**src/rtl/frac_div_seq.sv**
```systemverilog
// frac_div_seq: sequential restoring divider for unsigned Q0.N fractions.
// Computes o = floor(X * 2^N / D) one quotient bit per clock, MSB first.
// D == 0 or X >= D saturates to all-ones with ovf set. Valid/ready on both sides.
//
// state | meaning
// IDLE  | in_ready high, waiting for operands
// CALC  | N restoring iterations, inputs ignored
// DONE  | result presented on o/r/ovf with out_valid high
module frac_div_seq #(
    parameter int N = 8
) (
    input  logic         clk,
    input  logic         rst,
    input  logic         in_valid,
    output logic         in_ready,
    input  logic [N-1:0] g_input,
    input  logic [N-1:0] e_input,
    output logic         out_valid,
    input  logic         out_ready,
    output logic [N-1:0] o,
    output logic [N-1:0] r,
    output logic         ovf
);

    localparam int CW = $clog2(N + 1);

    typedef enum logic [1:0] {
        IDLE = 2'd0,
        CALC = 2'd1,
        DONE = 2'd2
    } state_t;

    state_t        state;
    state_t        state_nxt;
    logic [N:0]    rem;
    logic [N-1:0]  qacc;
    logic [N-1:0]  dvs;
    logic [CW-1:0] cnt;

    logic [N:0]    rem_sh;
    logic [N:0]    rem_nxt;
    logic [N-1:0]  qacc_nxt;
    logic          q_bit;
    logic          last;
    logic          sat;

    // One restoring step; rem < dvs is kept, so the shifted-out MSB is always zero.
    always_comb begin
        rem_sh   = rem << 1;
        q_bit    = (rem_sh >= {1'b0, dvs});
        rem_nxt  = q_bit ? (rem_sh - {1'b0, dvs}) : rem_sh;
        qacc_nxt = {qacc[N-2:0], q_bit};
        last     = (cnt == CW'(N - 1));
        sat      = (e_input == '0) || (g_input >= e_input);
    end

    // State register.
    always_ff @(posedge clk or negedge rst) begin
        if (!rst) begin
            state <= IDLE;
        end else begin
            state <= state_nxt;
        end
    end

    // Next-state decode.
    always_comb begin
        state_nxt = state;
        case (state)
            IDLE:    if (in_valid)  state_nxt = sat ? DONE : CALC;
            CALC:    if (last)      state_nxt = DONE;
            DONE:    if (out_ready) state_nxt = IDLE;
            default: state_nxt = IDLE;
        endcase
    end

    // Datapath: operand latch, iteration registers and held result.
    always_ff @(posedge clk or negedge rst) begin
        if (!rst) begin
            rem  <= '0;
            qacc <= '0;
            dvs  <= '0;
            cnt  <= '0;
            o    <= '0;
            r    <= '0;
            ovf  <= 1'b0;
        end else begin
            case (state)
                IDLE: begin
                    if (in_valid) begin
                        dvs  <= e_input;
                        qacc <= '0;
                        cnt  <= '0;
                        if (sat) begin
                            rem <= '0;
                            o   <= '1;
                            r   <= '0;
                            ovf <= 1'b1;
                        end else begin
                            rem <= {1'b0, g_input};
                            ovf <= 1'b0;
                        end
                    end
                end
                CALC: begin
                    rem  <= rem_nxt;
                    qacc <= qacc_nxt;
                    cnt  <= cnt + CW'(1);
                    if (last) begin
                        o <= qacc_nxt;
                        r <= rem_nxt[N-1:0];
                    end
                end
                default: begin
                end
            endcase
        end
    end

    // Handshake outputs are pure decodes of the registered state.
    always_comb begin
        in_ready  = (state == IDLE);
        out_valid = (state == DONE);
    end

endmodule

```
**config.mk**
```make
export PLATFORM = asap7
export DESIGN_NAME = frac_div_seq
export DESIGN_NICKNAME = d
export VERILOG_FILES = /design/src/rtl/frac_div_seq.sv
export SDC_FILE = /design/constraint.sdc
export NUM_CORES = 1
export LEC_CHECK = 0
export ABC_AREA = 1
export BUFFER_PORTS_ARGS = -buffer_cell BUFx2_ASAP7_75t_R
export CELL_PAD_IN_SITES_DETAIL_PLACEMENT = 0
export CELL_PAD_IN_SITES_GLOBAL_PLACEMENT = 1
export CORE_ASPECT_RATIO = 1.1
export CORE_MARGIN = 1
export CORE_UTILIZATION = 40
export CORNER = BC
export CTS_CLUSTER_DIAMETER = 30
export DETAILED_ROUTE_END_ITERATION = 6
export PLACE_DENSITY = 0.81
export RECOVER_POWER = 100
export SLEW_MARGIN = 20
export SYNTH_ARGS = -nofsm -noshare
export SYNTH_HDL_FRONTEND = slang
export SYNTH_SLANG_ARGS = --single-unit
export TNS_END_PERCENT = 20
```
**constraint.sdc**
```tcl
# times in ps, capacitances in fF
create_clock -name clk -period 460 [get_ports clk]
set_clock_uncertainty 10 [all_clocks]
set_input_delay 69 -clock clk [delete_from_list [all_inputs] [get_ports clk]]
set_output_delay 69 -clock clk [all_outputs]
set_load 1 [all_outputs]
```
# ---- After elaboration in Yosys (flattened, before gate mapping)
# Index checks and enable logic that the tools add are counted.
dict set report classes {
  reduce_logical 8
  n_mux 22
  n_eq_ne 7
  order_cmp 2
  add_sub_neg 2
}
# op n
set op_table {}
lappend op_table {{two-way mux 8 bit} 9}
lappend op_table {{one-hot mux 8 bit (2 select lines)} 3}
lappend op_table {{one-hot mux 7 bit (2 select lines)} 1}
lappend op_table {{>= comparator 9 x 8 -> 1 bit} 1}
lappend op_table {{>= comparator 8 bit} 1}
lappend op_table {{logical NOT 8 bit} 1}
lappend op_table {{two-way mux 2 bit} 4}
lappend op_table {{one-hot mux 4 bit (2 select lines)} 1}
lappend op_table {{subtractor 8 bit} 1}
lappend op_table {{two-way mux 7 bit} 1}
lappend op_table {{one-hot mux 2 bit (3 select lines)} 1}
lappend op_table {{adder 4 x 1 -> 4 bit (second input constant)} 1}
lappend op_table {{equality test 4 x 3 -> 1 bit (second input constant)} 1}
lappend op_table {{two-way mux 4 bit} 1}
lappend op_table {{inequality test 2 x 1 -> 1 bit (second input constant)} 2}
lappend op_table {{inequality test 2 bit (second input constant)} 2}
lappend op_table {{AND reduction 2 bit} 2}
lappend op_table {{AND reduction 4 bit} 1}
lappend op_table {{AND reduction 3 bit} 1}
lappend op_table {{equality test 2 x 1 -> 1 bit (second input constant)} 1}
lappend op_table {{equality test 2 bit (second input constant)} 1}
lappend op_table {{logical NOT 2 bit} 1}
lappend op_table {{nonzero test 2 bit} 1}
lappend op_table {{logical OR 1 bit} 1}
lappend op_table {{two-way mux 1 bit} 1}
dict set report word_totals {
  elab_cells 49
  output_inout_bits 19
  register_bits 46
}

# ---- Logic depth before layout (Yosys ltp)
# Gate-level depths: netlist of the first run.
dict set report depth {
  word_depth 5
  ltp_mapped 11
  mapped_depth_nobuf 10
}

# ---- Least setup slack after synthesis of the first run
# No wires, ideal clock.
dict set report synth_path {
  path_type {input port to flip-flop}
  start {input g_input[7]}
  end {register r[7]}
  n_path_buf 1
  t_arrival_ps 204.1
  cell_stages 10
  setup_time_ps 15.0
  t_required_ps 435.0
  setup_slack_ps 230.9
  cell_sequence {XOR2x2 NOR2x1 NAND2x1 NAND2x1 AOI21x1 AOI21x1 NAND2x1 BUFx2 NAND2x1 NAND2x1}
}
dict set report synth_between {
  elab_chain_len 4
}
# item line_no
set synth_rtl {}
lappend synth_rtl {{start: declaration} 16} ;# input logic [N-1:0] g_input,
lappend synth_rtl {{>= comparator 8 bit} 54} ;# sat = (e_input == '0) || (g_input >= e_input);
lappend synth_rtl {{logical OR 1 bit} 54}
lappend synth_rtl {{inequality test 2 x 1 -> 1 bit (no line)} -}
lappend synth_rtl {{AND reduction 4 bit (no line)} -}
lappend synth_rtl {{end signal: assignment} 111} ;# r <= rem_nxt[N-1:0];
lappend synth_rtl {{end: declaration} 21} ;# output logic [N-1:0] r,
# Every way passes these cells.
# A chain may end at the register's enable or synchronous reset.

# ---- Final worst setup path of the first run
dict set report layout_path {
  start {register state[1]}
  end {register r[2]}
}
dict set report layout_between {
  elab_chain_len 3
  word_cells_on_any_way 8
  cone_classes {4 x eq/ne; 1 x mux; 3 x reduce/logical}
}
# item line_no
set layout_rtl {}
lappend layout_rtl {{start: declaration} 33} ;# state_t state;
lappend layout_rtl {{start signal: assignment} 62} ;# state <= state_nxt;
lappend layout_rtl {{equality test 2 x 1 -> 1 bit / logical NOT 2 bit (equally long branches)} 88} ;# case (state)
lappend layout_rtl {{inequality test 2 bit (no line), or another cell as far along} -}
lappend layout_rtl {{AND reduction 4 bit (no line)} -}
# Several ways; a longest one is shown, not always the timed one.

==> results of run 1 <==
## logic make-up after synthesis
logic type                 synth area share (%)
AOI/OAI and AO/OA                          22.5
other                                    0.0951
xor gates and xnor gates                   6.72
and+or+nand+nor                            23.7
buffers and inverters                      8.69
adders and majority gates                 0.444
DFF                                        37.9
## worst reg2reg max path, delay by kind of cell, from the launching register on
family | cells | stage delay [ps]
buffers and inverters | 2 | 26
and+or+nand+nor | 4 | 152
DFF | 1 | 67
AOI/OAI and AO/OA | 2 | 25
## stage by stage
stage | setup WS [ps] | util, % | hold WS [ps] | cells | area [µm²]
final | 174 | 47.2 | 26.9 | 515 | 53.1
after detailed placement | 160 | 46.4 | 28.5 | 507 | 52.1
after floorplan | 231 | - | 27.0 | 398 | 48.0
after global routing | 161 | 47.2 | 26.7 | 515 | 53.1
after global placement | 163 | 46.4 | 28.0 | 507 | 52.1
after CTS | 179 | 47.3 | 27.2 | 515 | 53.1
## power breakdown
group / internal, mW / switching, mW
Clock: 0.0313 / 0.0566
Combinational: 0.268 / 0.374
Sequential: 0.207 / 0.0746
Total: 0.507 / 0.505
## final cells by class
cell class	instances	area [µm²]
fill	635	59.3
multi-input combinational	227	24.5
sequential	46	17.4
inverter	68	3.02
timing repair buffer	38	2.77
tap	82	2.39
tie	46	2.01
clock buffer	5	0.510
clock inverter	3	0.496
## per-layer routing
metal | wire length (µm) | GRT usage, % | share of wire (%) | up-vias
M1 | - | - | - | 1203
M2 | 313 | 14.6 | 40 | 1675
M3 | 401 | 13.0 | 51 | 99
M4 | 45 | 1.41 | 5.7 | 27
M5 | 22 | 1.96 | 2.8 | 0
M6 | 0 | 0 | 0 | 0
M7 | 0 | 0 | 0 | -
## state kept, by name, indices dropped and copies added, names as in the netlist
register and cells:
ovf 1, qacc 7, rem 8, o 8, state 2, dvs 8, cnt 4, r 8
## worst paths after layout
kind | startpoint | to | slack, ps | depth (start not counted)
setup / recovery | state[1]$_DFFE_PN0P_ | r[2]$_DFFE_PN0P_ | 174 | 8
hold / removal | e_input[5] | dvs[5]$_DFFE_PN0P_ | 27 | 2
setup reg to reg | state[1]$_DFFE_PN0P_ | r[2]$_DFFE_PN0P_ | 174 | 8
hold reg to reg | r[0]$_DFFE_PN0P_ | r[0]$_DFFE_PN0P_ | 28 | 1
max in group asynchronous | rst | rem[0]$_DFFE_PN0P_ | 370 | 1
min in group asynchronous | rst | o[4]$_DFFE_PN0P_ | 42 | 1
## cell usage in the layout (no fill, tap or decap)
cell          instances
XOR2x1                2
OAI21x1              25
INVx2                 3
INVx4                 2
INVx1                65
AO21x1               16
XNOR2x2               3
AOI21x1              29
BUFx2                38
NOR2x2                3
OR2x2                 1
NAND2x2               2
TIEHIx1              46
AOI22x1              10
FAx1                  1
AND3x1                3
NAND3x2               1
BUFx4                 5
DFFASRHQNx1          46
AND2x2                4
XOR2x2               13
NAND2x1              37
NOR2x1               64
NAND3x1               1
OR4x1                 1
XNOR2x1               1
OA21x2                3
AO32x1                5
OAI22x1               2
CKINVDCx5p33          1
==> run metrics, run 1 <==
outcome finished, final reports clean; Synth top cells by count 65 x INVx1, 63 x NOR2x1, 46 x DFFASRHQNx1; ys async rst share 100%; post-synthesis sequential area ratio a little under two fifths; setup TNS 0 ps; total power 1.01 mW; GR Util All Layers 6.35%; most frequent cell after synthesis INVx1; HP Class input pin to flip-flop; site row count between 40 and 50; Area growth syn-to-layout 15.4%; Post-synth top flop DFFASRHQNx1; CTS Buffer Depth 2; ANT nets after route 0; I/O pins 39; total CTS buffers 5; Peak VDD IR about 4.3 mV; vias per inst 5.83; crit path buf inv count 2; Critical Path Sink Type flip-flop; # diodes 0; initial core utilization 40.9%; PD cells 19100 mW/mm²; Synth Register Bits 46; Die W 12.2 µm; max_slew headroom 46.3%; Port-buffer cells 38; Layout Nets 453; YS warnings 1; Max-cap violations 0; Resized Gates After CTS 0; fraction of layout cells with a size suffix above 1 between 10% and 20%; latest clock arrival within the worst-skew pair 45 ps; maximum number of pins on one net before global-route repair 47; top-area cell type share of the netlist area between 30 and 40%; vias in the first global route 2938; DRT Pass-1 Iters 2; die height 13.2 µm; crit share post-route between 60 and 70%; drt wl/cell 1.52 µm; most frequent CP cell NAND2x1; Max Slew Vio Count 0; synthesized area per cell 0.130 µm²; P_leak roughly 26 nW; Routed WL 783 µm; Synth Cell Area 46.0 µm²; area leader, netlist DFFASRHQNx1; Final setup viols 0; starting DRC count in detailed routing 77; Worst setup SP type flip-flop; Placer Congestion 0.528; Final Hold Viols 0; Post-CTS Hold Fix Bufs 0; most area-consuming cells after synthesis DFFASRHQNx1 38%, NOR2x1 12%, AOI21x1 7.4%; worst path required time 488 ps; clk slew on worst S/H paths 23 ps; first-pass GRT wire length 1350 µm; number of setup buffers added after CTS 0; slew of the pin with the lowest slew margin 172 ps; largest stage delay on the critical path ~67 ps; dpl hpwl between 600 and 700 µm; total grt overflow 0; root buf cell BUFx4; fmax 3500 MHz; CTS tree done; CP Cell Sequence INVx2, NOR2x1, NAND2x1, INVx1, AOI21x1, NAND2x1, NAND2x1, OAI21x1; DR vias 3004; core area 112 µm²; Syn Inst Count approximately 350; CTS H-tree depth 2; worst path arrival time about 310 ps; DRC errors left 0; area of the die 162 µm²; crit path max fanout 20; CTS sink count 46; RSZ-0062 raised after global routing no; Yosys cell types 30; final worst path period need between 200 and 300 ps; Slowest cell on crit path DFFASRHQNx1; delay-heaviest family, CP simple AND/OR/NAND/NOR gates; critical path type flip-flop to flip-flop
Power figures use the tool's default switching activity.
==> run 2, diff against run 1 <==
- ABC_AREA: 1 -> 0
- PLACE_DENSITY: 0.81 -> 0.8
- clock period: 460 -> 290 ps (I/O delays scaled with it)
==> run 2 against run 1 <==
Against the previous run: synthesized cell count is 18% lower; synthesized area is 8.2% lower; combinational power is 54% higher; critical path type unchanged; hold slack worse by 24 ps; via count is 2.6% lower.
==> run metrics, run 2 <==
DRT Pass-1 Iters 3 (+1); RSZ-0062 raised after global routing no; outcome finished, final reports clean; hold path endpoint dvs[3]$_DFFE_PN0P_; clk slew on worst S/H paths 32 ps (+9 ps); final worst path period need 275 ps (-11.3 ps); r2r setup slk 15 ps (-159 ps); worst path required time 309 ps (-179 ps); total grt overflow 0 (unchanged); multi-input logic area 21.6 µm² (-12%); Layout Nets 398 (-12%); YS warnings 1 (unchanged); highest-count cells in the layout ignoring fill and taps 51 x BUFx2, 46 x DFFASRHQNx1, 46 x TIEHIx1; worst path arrival time 293 ps (-20 ps); core area 102 µm² (-8.9%); Port-buffer cells 38 (unchanged); first-pass GRT wire length 1360 µm (+0.82%); crit share post-route 94.7% (+33 points); CP Cell Sequence INVx1, AO22x1, AO221x1, AOI221x1, BUFx2, AND2x2, OR3x1, AOI22x1; drt wl/cell 1.79 µm (+18%); vias in the first global route 2805 (-4.5%); ANT nets after route 0 (unchanged); critical path type flip-flop to flip-flop; top-area cell type share of the netlist area 41.3% (+3.4 points); Routed WL 816 µm (+4.2%); GR Util All Layers 6.98% (+0.63 points); Worst setup SP type flip-flop; Synth Register Bits 46 (unchanged); Post-CTS Hold Fix Bufs 0 (unchanged); dpl hpwl 644 µm (+3.3%); Sequential Area 17.4 µm² (unchanged); M2 Wirelength 335 µm (+7.0%); fmax 3640 MHz (+4.1%); DR vias 2926 (-2.6%); PD cells 32200 mW/mm² (+69%); Yosys cell types 36 (+20%); max_slew headroom 48.9% (+2.6 points); DRC errors left 0 (unchanged); Placer Congestion 0.536 (+1.6%); fraction of layout cells with a size suffix above 1 33.1% (+15 points); site row count 39 (-4.9%); Syn Inst Count 291 (-18%); Peak VDD IR 6.97 mV (+63%); Final Hold Viols 0 (unchanged); area leader, netlist DFFASRHQNx1; Die W 11.8 µm (-3.5%); total CTS buffers 5 (unchanged); crit path max fanout 7 (-65%); Post-synth top flop DFFASRHQNx1; Reg-to-Reg End rem[1]$_DFFE_PN0P_; CTS sink count 46 (unchanged); most common cell after layout, fill and taps aside BUFx2; Synth top cells by count 46 x DFFASRHQNx1, 40 x INVx1, 26 x AO21x1; FF-to-FF Start rem[2]$_DFFE_PN0P_; slew of the pin with the lowest slew margin 164 ps (-8.24 ps); most area-consuming cells after synthesis DFFASRHQNx1 41%, AO21x1 5.4%, OA21x2 4.4%; CTS Buffer Depth 2 (unchanged); Filler cells 566 (-11%); Routed M3 length 391 µm (-2.5%); synthesized area per cell 0.145 µm² (+11%); largest stage delay on the critical path 54 ps (-13 ps); Worst Slack Setup Final 15.4 ps (-159 ps); DP Worst Slack 27.3 ps (-133 ps); setup TNS 0 ps (unchanged); WHS 2.74 ps (-24.1 ps); starting DRC count in detailed routing 81 (+5.2%); total power 1.59 mW (+58%); Final setup viols 0 (unchanged); Max-cap violations 0 (unchanged); initial core utilization 41.2% (+0.32 points); area of the die 151 µm² (-6.9%); worst hold stages 2 (unchanged); vias per inst 6.42 (+10%); Critical Path Sink Type flip-flop; I/O pins 39 (unchanged); maximum number of pins on one net before global-route repair 47 (unchanged); P_leak 23.8 nW (-7.2%); HP Class input pin to flip-flop; Area growth syn-to-layout 17.3%; M4 routed wirelength 72 µm (+60%); # diodes 0 (unchanged); CTS tree done; Synth Cell Area 42.2 µm² (-8.2%); root buf cell BUFx2; number of setup buffers added after CTS 0 (unchanged); CTS H-tree depth 2 (unchanged); worst reg2reg path depth 8 (unchanged); ys async rst share 100% (unchanged); non-filler instance count after layout 456 (-11%); post-synthesis sequential area ratio 41.3% (+3.4 points); HP Start e_input[3]; die height 12.8 µm (-3.6%); Resized Gates After CTS 0 (unchanged); Slowest cell on crit path DFFASRHQNx1; most frequent cell after synthesis DFFASRHQNx1; Max Slew Vio Count 0 (unchanged); latest clock arrival within the worst-skew pair 43 ps (-2 ps); DP Cell Count 445 (-12%)
run 2: kinds of logic after synthesis:
group | count (synthesis) | share of synthesized area (%)
AO/OA/AOI/OAI | 112 | 31.5
AND/OR/NAND/NOR | 59 | 13.0
flip-flops | 46 | 41.3
XOR/XNOR | 13 | 5.01
adder cells (fa/ha/maj) | 5 | 1.73
other | 1 | 0.104
buffers and inverters | 55 | 7.32
run 2: final cells by class:
type                            instances  share of cell area [%]
Sequential cell                        46                    35.2
Clock buffer                            6                    1.21
Multi-Input combinational cell        189                    43.7
Timing Repair Buffer                   49                    7.30
Clock inverter                          2                   0.353
Inverter                               40                    3.53
Tap cell                               78                    4.59
Tie cell                               46                    4.06
run 2: worst max-delay path: cells and delay by family (launching register included):
| family | cells | cell delay (ps) |
|---|---|---|
| compound gates | 4 | 93 |
| buf+inv | 2 | 58 |
| flops | 1 | 54 |
| simple gates | 2 | 43 |
run 2: power breakdown:
part / switching, mW / internal (mW) / total [mW]
registers: 0.114 / 0.354 / 0.468
logic: 0.493 / 0.497 / 0.990
clock network: 0.0839 / 0.0523 / 0.136
total: 0.691 / 0.903 / 1.59
run 2: worst max-delay path by stage:
stage | to | slack, ps | from | cells past startpoint
after detailed placement | rem[2]$_DFFE_PN0P_ | 27 | rem[2]$_DFFE_PN0P_ | 8
after global routing | rem[2]$_DFFE_PN0P_ | 8 | rem[1]$_DFFE_PN0P_ | 8
final | rem[1]$_DFFE_PN0P_ | 15 | rem[2]$_DFFE_PN0P_ | 8
after CTS | rem[3]$_DFFE_PN0P_ | 21 | rem[2]$_DFFE_PN0P_ | 8
after global placement | rem[1]$_DFFE_PN0P_ | 31 | rem[2]$_DFFE_PN0P_ | 8
after floorplan | rem[5]$_DFFE_PN0P_ | 41 | rem[2]$_DFFE_PN0P_ | 8
run 2: routing by layer:
| layer | track usage, % | vias up | share of wire, % |
|---|---|---|---|
| M1 | - | 1139 | - |
| M2 | 16.7 | 1638 | 41 |
| M3 | 13.5 | 130 | 48 |
| M4 | 2.20 | 19 | 8.8 |
| M5 | 1.80 | 0 | 2.1 |
| M6 | 0 | 0 | 0 |
| M7 | 0 | - | 0 |
run 2: through the flow:
stage                     util (%)  instance area [µm²]
after floorplan                  -                 44.2
after global placement        47.5                 48.6
after detailed placement      47.5                 48.6
after CTS                     48.2                 49.4
after global routing          48.4                 49.5
final                         48.4                 49.5
==> run 3, diff against run 2 <==
- clock period: 290 -> 307 ps (I/O delays scaled with it)
==> run 3 against run 2 <==
Against the previous run: die area unchanged; via count up 0.10%; sequential cell count unchanged; wire length down 2.0%; utilization down 0.33 points; hold slack better by 1.2 ps; fmax up 3.3%; design area down 0.68%; final cell count down 0.66%; clock power down 16%; highest routed layer unchanged.
==> run metrics, run 3 (synthesis results as in run 2) <==
outcome finished, final reports clean; WHS 3.93 ps (+1.19 ps); DP Cell Count 444 (-0.22%); site row count 39 (unchanged); Peak VDD IR 6.46 mV (-7.3%); Finished Core Util 48.0% (-0.33 points); CTS tree done; Worst Slack Setup Final 41.1 ps (+25.7 ps); Die W 11.8 µm (unchanged); max_slew headroom 49.8% (+0.90 points); initial core utilization 41.2% (unchanged); Final Instance Area 49.2 µm² (-0.68%); total power 1.48 mW (-7.0%); root buf cell BUFx2; PD cells 30200 mW/mm² (-6.4%); Layout Nets 395 (-0.75%); first-pass GRT wire length 1300 µm (-4.5%); HP Class input pin to flip-flop; CTS H-tree depth 2 (unchanged); non-filler instance count after layout 453 (-0.66%); DR vias 2929 (+0.10%); fraction of layout cells with a size suffix above 1 32.5% (-0.54 points); Max Slew Vio Count 0 (unchanged); vias in the first global route 2679 (-4.5%); vias per inst 6.47 (+0.77%); I/O pins 39 (unchanged); area of the die 151 µm² (unchanged); total grt overflow 0 (unchanged); P_leak 23.6 nW (-1.1%); final worst path period need 266 ps (-8.67 ps); gr busiest metal M2; worst path arrival time 287 ps (-6 ps); crit path max fanout 7 (unchanged); crit share post-route 86.6% (-8.1 points); die height 12.8 µm (unchanged); maximum number of pins on one net before global-route repair 47 (unchanged); starting DRC count in detailed routing 112 (+38%); Worst setup SP type flip-flop; core area 102 µm² (unchanged); M3 Usage GRT 13.0% (-0.57 points); slew of the pin with the lowest slew margin 161 ps (-2.90 ps); M2 Usage GRT 15.9% (-0.85 points); CTS Buffer Depth 2 (unchanged); Critical Path Sink Type flip-flop; most common cell after layout, fill and taps aside BUFx2; M4 GRT Util 2.10% (-0.11 points); Resized Gates After CTS 0 (unchanged); clk slew on worst S/H paths 32 ps (about the same); RSZ-0062 raised after global routing no; Placer Congestion 0.532 (-0.73%); ANT nets after route 0 (unchanged); drt wl/cell 1.77 µm (-1.3%); setup TNS 0 ps (unchanged); total CTS buffers 5 (unchanged); number of setup buffers added after CTS 0 (unchanged); highest-count cells in the layout ignoring fill and taps 48 x BUFx2, 46 x DFFASRHQNx1, 46 x TIEHIx1; Area growth syn-to-layout 16.5%; Port-buffer cells 38 (unchanged); latest clock arrival within the worst-skew pair 44 ps (about the same); DRT Pass-1 Iters 4 (+1); worst path required time 328 ps (+20 ps); CTS sink count 46 (unchanged); # diodes 0 (unchanged); Routed WL 800 µm (-2.0%); dpl hpwl 637 µm (-1.1%); Final setup viols 0 (unchanged); GR Util All Layers 6.67% (-0.31 points); critical path type flip-flop to flip-flop; DP Worst Slack 48.9 ps (+21.5 ps); Final Hold Viols 0 (unchanged); Filler cells 562 (-0.71%); Max-cap violations 0 (unchanged); Placed Area 48.5 µm² (-0.18%); DRC errors left 0 (unchanged); fmax 3760 MHz (+3.3%)
## run 3: worst paths after layout
path / startpoint / endpoint / slack, ps / cells after the start
worst min register to register: o[5]$_DFFE_PN0P_ / o[5]$_DFFE_PN0P_ / 28 / 1
worst max register to register: rem[4]$_DFFE_PN0P_ / rem[5]$_DFFE_PN0P_ / 41 / 8
worst max-delay path: rem[4]$_DFFE_PN0P_ / rem[5]$_DFFE_PN0P_ / 41 / 8
worst min-delay path: e_input[6] / dvs[6]$_DFFE_PN0P_ / 4 / 2
max in group asynchronous: rst / r[6]$_DFFE_PN0P_ / 236 / 1
min in group asynchronous: rst / dvs[2]$_DFFE_PN0P_ / 13 / 1
## run 3: repair_timing
item | CTS | global route
hold buffers | 0 | 1
setup endpoints to repair | 0 | 0
hold endpoints to repair | 0 | 1
## run 3: where the power goes
group          internal, mW  total (mW)  switching [mW]  leakage (nW)
sequential            0.334       0.443           0.108          5.33
combinational         0.465       0.926           0.461          17.8
clock                0.0308       0.114          0.0831         0.446
total                 0.831        1.48           0.652          23.6
## run 3: layer usage
metal	part of all wire (%)	wire length [µm]	vias up
M7	0	0	-
M6	0	0	0
M5	2.4	19	0
M4	9.8	78	18
M3	48	386	146
M2	40	316	1630
M1	-	-	1135
## run 3: area by class of cell
class	count	area, µm²	share of cell area [%]
Clock buffer	5	0.365	0.741
Clock inverter	3	0.292	0.593
Inverter	40	1.75	3.56
Multi-Input combinational cell	189	21.6	44.0
Sequential cell	46	17.4	35.5
Tap cell	78	2.27	4.63
Tie cell	46	2.01	4.09
Timing Repair Buffer	46	3.40	6.91
## run 3: worst max-delay path, stage by stage (launching register included)
cell and delay, ps:
DFFASRHQNx1 61, INVx1 23, AO22x1 28, AO21x1 21, AOI221x1 19, BUFx2 28, OR5x1 36, OAI21x1 9
OA22x2 18
